--- src/rtl/i2s_adc_rx.sv ---
`timescale 1ns/1ps
// i2s_adc_rx: receives the codec ADC serial stream (codec is bit/frame clock
// master) and turns each LRCK frame into one {left, right} pair. Pairs are
// buffered in a small FIFO and handed out on a valid/ready stream.
//
// Ports:
//   clk, reset          system clock (>= 4x bclk), synchronous active-high reset
//   enable              receiver enable; low forces frame re-synchronisation
//   bclk, adclrck,      codec bit clock, frame clock (low = left slot) and
//   adcdat              serial data, MSB first; all asynchronous to clk
//   out_data            {left, right} at the FIFO head
//   out_valid/out_ready stream handshake, transfer when both are high
//   overflow            sticky: a finished frame was dropped on a full FIFO
//   clr_overflow        single-cycle pulse clearing overflow (a new overflow wins)
//
// Build option: define I2S_ADC_RX_LEFT_JUSTIFIED_EN for left-justified
// alignment (MSB on the LRCK edge). Default is I2S one-bit-delay alignment.
module i2s_adc_rx #(
  parameter int DATA_WIDTH = 24,
  parameter int FIFO_DEPTH = 4
) (
  input  logic                    clk,
  input  logic                    reset,
  input  logic                    enable,
  input  logic                    bclk,
  input  logic                    adclrck,
  input  logic                    adcdat,
  output logic [2*DATA_WIDTH-1:0] out_data,
  output logic                    out_valid,
  input  logic                    out_ready,
  output logic                    overflow,
  input  logic                    clr_overflow
);

  localparam int CW = $clog2(DATA_WIDTH + 1);
  localparam int AW = $clog2(FIFO_DEPTH);
`ifdef I2S_ADC_RX_LEFT_JUSTIFIED_EN
  localparam bit LEFT_JUST = 1'b1;
`else
  localparam bit LEFT_JUST = 1'b0;
`endif
  localparam logic [CW-1:0] CNT_FULL  = CW'(DATA_WIDTH);
  localparam logic [CW-1:0] CNT_START = LEFT_JUST ? CW'(1) : CW'(0);

  typedef enum logic [1:0] {ST_SYNC, ST_LEFT, ST_RIGHT} state_t;

  // Writes bit b at MSB-relative position cnt; positions past the word are ignored,
  // so long slots drop their tail and short slots leave zero LSBs.
  function automatic logic [DATA_WIDTH-1:0] place_bit(input logic [DATA_WIDTH-1:0] word,
                                                      input logic [CW-1:0] cnt,
                                                      input logic b);
    logic [DATA_WIDTH-1:0] r;
    r = word;
    for (int i = 0; i < DATA_WIDTH; i++)
      if (int'(cnt) == DATA_WIDTH - 1 - i) r[i] = b;
    return r;
  endfunction

  logic bclk_p0, bclk_p1, bclk_p2;
  logic lrck_p0, lrck_p1, lrck_p2;
  logic dat_p0, dat_p1, dat_p2;
  logic vld_p2;
  logic lrck_prev;
  logic fall, rise;
  state_t state, state_nx;
  logic start_left, start_right, left_bit, right_bit, push_req;
  logic [CW-1:0] cnt;
  logic [DATA_WIDTH-1:0] left_word, right_word;
  logic [2*DATA_WIDTH-1:0] pair_p3;
  logic vld_p3;
  logic [2*DATA_WIDTH-1:0] mem [FIFO_DEPTH];
  logic [AW:0] wr_ptr, rd_ptr;
  logic empty, full, pop, push_ok;

  // Stage p0/p1: two-flop synchronizers; stage p2: bclk rising-edge tick (vld_p2)
  always_ff @(posedge clk) begin
    if (reset) begin
      bclk_p0 <= 1'b0; bclk_p1 <= 1'b0; bclk_p2 <= 1'b0;
      lrck_p0 <= 1'b0; lrck_p1 <= 1'b0; lrck_p2 <= 1'b0;
      dat_p0  <= 1'b0; dat_p1  <= 1'b0; dat_p2  <= 1'b0;
      vld_p2  <= 1'b0;
    end else begin
      bclk_p0 <= bclk;    bclk_p1 <= bclk_p0;    bclk_p2 <= bclk_p1;
      lrck_p0 <= adclrck; lrck_p1 <= lrck_p0;    lrck_p2 <= lrck_p1;
      dat_p0  <= adcdat;  dat_p1  <= dat_p0;     dat_p2  <= dat_p1;
      vld_p2  <= bclk_p1 & ~bclk_p2;
    end
  end

  // LRCK history advances on every tick, even while disabled, so that a
  // re-enable in the middle of a slot never sees a spurious edge.
  always_ff @(posedge clk) begin
    if (reset)       lrck_prev <= 1'b0;
    else if (vld_p2) lrck_prev <= lrck_p2;
  end

  assign fall = vld_p2 & lrck_prev & ~lrck_p2;
  assign rise = vld_p2 & ~lrck_prev & lrck_p2;

  always_ff @(posedge clk) begin
    if (reset) state <= ST_SYNC;
    else       state <= state_nx;
  end

  always_comb begin
    state_nx = state;
    if (!enable) begin
      state_nx = ST_SYNC;
    end else begin
      case (state)
        ST_SYNC:  if (fall) state_nx = ST_LEFT;
        ST_LEFT:  if (rise) state_nx = ST_RIGHT;
        ST_RIGHT: if (fall) state_nx = ST_LEFT;
        default:  state_nx = ST_SYNC;
      endcase
    end
  end

  // In I2S alignment the bit seen on an edge tick is the last bit of the slot
  // that just ended; it is kept only if that word still has room.
  always_comb begin
    start_left  = 1'b0;
    start_right = 1'b0;
    left_bit    = 1'b0;
    right_bit   = 1'b0;
    push_req    = 1'b0;
    if (enable && vld_p2) begin
      case (state)
        ST_SYNC: start_left = fall;
        ST_LEFT: begin
          if (rise) begin
            start_right = 1'b1;
            left_bit    = !LEFT_JUST;
          end else begin
            left_bit = 1'b1;
          end
        end
        ST_RIGHT: begin
          if (fall) begin
            start_left = 1'b1;
            push_req   = 1'b1;
            right_bit  = !LEFT_JUST;
          end else begin
            right_bit = 1'b1;
          end
        end
        default: ;
      endcase
    end
  end

  // Stage p3: slot assembly and completed-pair register (vld_p3 = push)
  always_ff @(posedge clk) begin
    if (start_left)
      left_word <= LEFT_JUST ? place_bit('0, '0, dat_p2) : '0;
    else if (left_bit)
      left_word <= place_bit(left_word, cnt, dat_p2);
    if (start_right)
      right_word <= LEFT_JUST ? place_bit('0, '0, dat_p2) : '0;
    else if (right_bit)
      right_word <= place_bit(right_word, cnt, dat_p2);
    if (push_req)
      pair_p3 <= {left_word, LEFT_JUST ? right_word : place_bit(right_word, cnt, dat_p2)};
  end

  always_ff @(posedge clk) begin
    if (reset) begin
      cnt    <= '0;
      vld_p3 <= 1'b0;
    end else begin
      vld_p3 <= push_req;
      if (start_left || start_right)
        cnt <= CNT_START;
      else if ((left_bit || right_bit) && cnt != CNT_FULL)
        cnt <= cnt + CW'(1);
    end
  end

  // Stage p4: pair FIFO; a pop in the same cycle frees the slot a full push needs
  assign empty   = (wr_ptr == rd_ptr);
  assign full    = (wr_ptr[AW] != rd_ptr[AW]) && (wr_ptr[AW-1:0] == rd_ptr[AW-1:0]);
  assign pop     = out_valid && out_ready;
  assign push_ok = vld_p3 && (!full || pop);

  always_ff @(posedge clk) begin
    if (push_ok) mem[wr_ptr[AW-1:0]] <= pair_p3;
  end

  always_ff @(posedge clk) begin
    if (reset) begin
      wr_ptr   <= '0;
      rd_ptr   <= '0;
      overflow <= 1'b0;
    end else begin
      if (push_ok) wr_ptr <= wr_ptr + 1'b1;
      if (pop)     rd_ptr <= rd_ptr + 1'b1;
      if (vld_p3 && full && !pop) overflow <= 1'b1;
      else if (clr_overflow)      overflow <= 1'b0;
    end
  end

  assign out_valid = !empty;
  assign out_data  = empty ? '0 : mem[rd_ptr[AW-1:0]];

endmodule
--- config.mk ---
export PLATFORM = asap7
export DESIGN_NAME = i2s_adc_rx
export DESIGN_NICKNAME = d
export VERILOG_FILES = /design/src/rtl/i2s_adc_rx.sv
export SDC_FILE = /design/constraint.sdc
export NUM_CORES = 1
export LEC_CHECK = 0
export BUFFER_PORTS_ARGS = -buffer_cell BUFx2_ASAP7_75t_R
export CELL_PAD_IN_SITES_DETAIL_PLACEMENT = 2
export CELL_PAD_IN_SITES_GLOBAL_PLACEMENT = 2
export CORE_MARGIN = 1.2
export CORE_UTILIZATION = 38
export CORNER = TC
export CTS_CLUSTER_DIAMETER = 25
export DETAILED_ROUTE_END_ITERATION = 8
export PLACE_DENSITY_LB_ADDON = 0.1
export REMOVE_ABC_BUFFERS = 1
export SLEW_MARGIN = 20
export SYNTH_ARGS = -nofsm -noshare
export SYNTH_HDL_FRONTEND = slang
export SYNTH_SLANG_ARGS = --single-unit
--- constraint.sdc ---
# times in ps, capacitances in fF
create_clock -name clk -period 570 [get_ports clk]
set_input_delay 114 -clock clk [delete_from_list [all_inputs] [get_ports clk]]
set_output_delay 114 -clock clk [all_outputs]
set_load 10 [all_outputs]
After elaboration in Yosys (flattened, before gate mapping)
Memory sizes are Yosys's and may differ from the RTL's. A register that Yosys moved wholly into a read port is not among the register bits.
Index checks and enable logic that the tools add are counted.
Cells by class
  add/sub/neg operators: 3
  equal/unequal tests: 31
  multiplexer cells: 46
  bitwise logic cells: 9
  reductions and logical operators: 44
Operators with widths (number)
  equality test 5 bit, second input constant: 16
  AND reduction 2 bit: 25
  2-to-1 mux 48 bit: 1
  2-to-1 mux 1 bit: 39
  equality test 5 x 4 -> 1 bit, second input constant: 4
  equality test 5 x 3 -> 1 bit, second input constant: 2
  2-to-1 mux 2 bit: 4
  logical AND 1 bit: 7
  adder 3 x 1 -> 3 bit, second input constant: 2
  OR reduction 2 bit: 3
  adder 5 x 1 -> 5 bit, second input constant: 1
  AND 1 bit: 5
  equality test 5 x 2 -> 1 bit, second input constant: 1
  zero test 5 bit: 1
  inequality test 5 bit, second input constant: 1
  NOT 1 bit: 4
  one-hot mux 2 bit (2 select lines): 1
  equality test 3 bit: 1
  zero test 1 bit: 3
  logical OR 1 bit: 3
  equality test 2 x 1 -> 1 bit, second input constant: 1
  equality test 2 bit: 1
  equality test 2 bit, second input constant: 1
  zero test 2 bit: 1
  other kinds (5): 5
Word-level totals
  register bits: 122
  RAM bits: 192
  input bits: 8
  output and inout port bits: 50
  logic and storage cells: 177
  memories: 1
Memories
  mem: depth 4, width 48, rd ports 1, clocked after Yosys merged registers in 1, write ports 1, RTL line 71  | logic [2*DATA_WIDTH-1:0] mem [FIFO_DEPTH];

Logic depth before layout (Yosys ltp)
  word-level depth: 8
  mapped depth: 8
  gate-level depth less buffers: 4

Worst setup path before layout
Ideal clock, no wire load.
  path kind: register to output
  start point: register wr_ptr[1]
  end point: output port out_data[10]
  arrival time: 265.1 ps
  data required time: 456.0 ps
  slack: 190.9 ps
  stages on the path, launching flop included: 6
  buffers on the path: 2
  cells stage by stage: DFFHQNx1 XOR2x2 OR3x1 BUFx2 BUFx2 OA21x2
On the way
  word-level cells in the longest chain between the ends: 2
Ends and longest elaborated chain
  from (decl): RTL line 72  | logic [AW:0] wr_ptr, rd_ptr;
  from (signal assigned): RTL line 195  | if (push_ok) wr_ptr <= wr_ptr + 1'b1;
  equality test 3 bit: RTL line 180  | assign empty = (wr_ptr == rd_ptr);
  2-to-1 mux 48 bit: RTL line 203  | assign out_data = empty ? '0 : mem[rd_ptr[AW-1:0]];
  to (decl): RTL line 28  | output logic [2*DATA_WIDTH-1:0] out_data,
No other way between the ends.

==> flow_summary_export.csv <==
group,metric,value,unit
outcome,status,"finished clean",
cts,skew_pair_late_insertion_delay,92,ps
global_route,grt_use_total,8.74,%
floorplanning,std_cell_rows,87,
synth,mappedNetlistArea,215,sq um
route,postRouteWirelength,5000,microns
route,routed_length_on_m4,197,microns
route,number_of_design_rule_violations_left_by_the_first_detailed_router_iteration,365,
synth,synth_ff_type,"DFFHQNx1",
global_route,first_global_vias,14000,
global_route,first_pass_grt_wire_length,7680,microns
floorplanning,ioPinCount,58,
cts,cts_htree_levels,1,
route,drt_pre_antenna_iters,4,
finish,layout_commonest_cell,"DFFHQNx1",
finish,ratio_of_cells_with_drive_above_1_in_the_final_layout,32.5,%
sta,final.period_utilization,93.7,%
floorplanning,die_x,26.2,microns
sta,finalWorstPathRequiredPeriod,534,ps
synth,synth-seq-area-share,42.8,%
sta,clock-skew-final,9.75,ps
route,post-route-drc-count,0,
worst_setup_path,timing.critical_path.slowest_stage_cell,"DFFHQNx3",
finish,area_growth,4.05,%
sta,timing.final.setup_violations,0,
placement,io_buffer_count,57,
worst_setup_path,path_cells,"BUFx10 > NAND2x1 > OA211x2 > OA21x2 > BUFx2",
synth,synthDistinctLibCells,34,
cts,tritoncts_clock_tree,"built",
sta,slew-limit-headroom,25.0,%
cts,maximum_count_of_clock_buffers_along_a_single_path,3,
cts,tritoncts.num_buffers,20,
floorplanning,core-area,557,sq um
cts,clkTransAtPathRegs,18,ps
worst_setup_path,worstPathRequired,456,ps
finish,n_antenna_cell,0,
route,wl_m2,2250,microns
sta,final.hold.worst_slack,43.0,ps
placement,dpl_cell_area,215,sq um
global_route,grt_overflow_total,0,
sta,rsz0062_at_grt,"no",
floorplanning,initial_utilization,38.6,%
route,detail_route.vias_per_cell,8.22,
synth,synth_seq_cells,316,
sta,maxSlewViolCount,0,
finish,nNetsFinal,1553,
cts,post_cts.repair.setup_buffers,0,
route,antenna_violating_nets_post_route,0,
worst_setup_path,worst_setup_path_end_kind,"output port",
synth,synth-async-reset-ratio,0,%
worst_setup_path,timing.critical_path.from_type,"register",
run,number_of_maximum_capacitance_constraint_violations,0,
sta,slew_at_the_pin_closest_to_its_max_slew_limit,240,ps
cts,root_buffer,"BUFx8",
route,post_drt_wl_per_cell,2.88,microns
placement,post-dp-hpwl,3130,microns
finish,num-fill-cells,3186,
cts,cts.repair.resized,0,
route,vias,14200,
cts,clock_sinks,316,
power,power.leakage,232,nW
finish,area_of_all_placed_cells_without_fillers,224,sq um
floorplanning,die_h,26.2,microns
power,peakVddDrop,1890,uV
synth,post_synth_inst_count,1575,
power,power.density_cell_area,5390,nW/um^2
synth,ys_warn_count,1,
global_route,grt_start_max_net_pins,52,
worst_setup_path,critPathMaxFanout,44,
placement,gp_routability_congestion,0.541,
synth,synthesis.area_per_instance,0.137,sq um
worst_setup_path,data_arrival_time_of_the_critical_path,420,ps
finish,commonest_cells_after_routing_fill_and_taps_aside,"DFFHQNx1 (315), AOI21x1 (214), OA21x2 (196)",
floorplanning,area_enclosed_by_the_die_boundary,686,sq um
worst_setup_path,slowest_delay,130,ps
hold_path,min-delay-path-class,"in2reg",
route,m3RoutedLength,2480,microns
cts,postCtsHoldBufs,0,
sta,hold_vio_cnt_final,0,
sta,achievable-frequency,1870,MHz
worst_setup_path,timing_worst_setup_path_type,"reg2out",
[critical path, delay by kind of cell (launching register included)]
kind / cells / cell delay (ps)
AOI/OAI and AO/OA: 2 / 50
and+or+nand+nor: 1 / 19
DFF: 1 / 130
buffers and inverters: 2 / 102
[per-layer routing]
| layer | global-route usage, % | up-vias | part of all wire (%) |
|---|---|---|---|
| M1 | - | 5463 | - |
| M2 | 21.5 | 8354 | 45 |
| M3 | 18.5 | 363 | 50 |
| M4 | 1.25 | 68 | 3.9 |
| M5 | 1.00 | 0 | 1.5 |
| M6 | 0 | 0 | 0 |
| M7 | 0 | - | 0 |
[stage by stage]
step	setup TNS (ps)	std cells	total power [mW]	worst slack, ps	util [%]
after global routing	0	1733	1.23	20.7	40.2
after floorplan	-26822	1430	0.700	-349	-
after detailed placement	0	1695	0.704	141	38.7
final	0	1733	1.21	36.2	40.2
after global placement	0	1695	0.704	144	38.7
after CTS	0	1731	1.22	39.4	40.2
[path summary, 6_finish.rpt]
kind | from | endpoint | slack [ps] | cells past startpoint
min | adclrck | lrck_p0$_SDFF_PP0_ | 43 | 2
max reg2reg | wr_ptr[1]$_SDFFE_PP0P_ | mem[1][41]$_DFFE_PP_ | 197 | 5
min reg2reg | dat_p1$_SDFF_PP0_ | dat_p2$_SDFF_PP0_ | 44 | 1
max | register | out_data[29] | 36 | 5
[power breakdown]
group          internal [mW]  switching (mW)  leakage [nW]
Combinational        0.00875         0.00594           152
Sequential             0.660         0.00779          68.0
Clock                  0.280           0.245          12.2
Total                  0.949           0.258           232
[Yosys cell counts, drive strengths merged (6+ instances only)]
cell	n	area share [%]
DFFHQN	316	43
AOI21	214	12
OA21	196	9.3
BUF	145	5.9
OA211	142	7.7
INV	129	2.6
AND3	114	4.6
NAND2	113	4.6
OAI21	59	3.2
OR3	26	1.1
AO21	18	0.73
AND2	16	0.65
NOR2	14	0.57
OR4	13	0.62
OR5	8	0.43
AO32	7	0.38
OA221	6	0.65
[cell type report]
type | count | area, sq um | share of cell area [%]
well taps | 174 | 5.07 | 2.27
clock buffers | 31 | 7.64 | 3.41
multi-input cells | 985 | 105 | 46.7
clock inverters | 5 | 0.700 | 0.313
repair buffers | 93 | 8.00 | 3.57
flip-flops and latches | 316 | 92.2 | 41.2
inverters | 129 | 5.67 | 2.53
[flip-flops by register name, indices dropped and copies added, names as in the netlist, named ones only]
signal / cells
bclk_p0: 1
lrck_p1: 1
lrck_p0: 1
pair_p3: 48
bclk_p2: 1
lrck_prev: 1
vld_p2: 1
dat_p2: 1
cnt: 5
overflow: 1
lrck_p2: 1
left_word: 24
state: 2
rd_ptr: 3
dat_p0: 1
wr_ptr: 3
right_word: 24
mem: 192
bclk_p1: 1
vld_p3: 1
dat_p1: 1
[kinds of logic (layout without fill, tap and decap cells)]
kind of cell,count (synthesis),count (layout),share of synthesized area (%)
DFF,316,316,42.8
AOI/OAI and AO/OA,659,659,34.7
and+or+nand+nor,318,318,13.3
buffers and inverters,274,258,8.55
xor gates and xnor gates,8,8,0.596
Note: power is estimated with default switching activity, not from simulation.
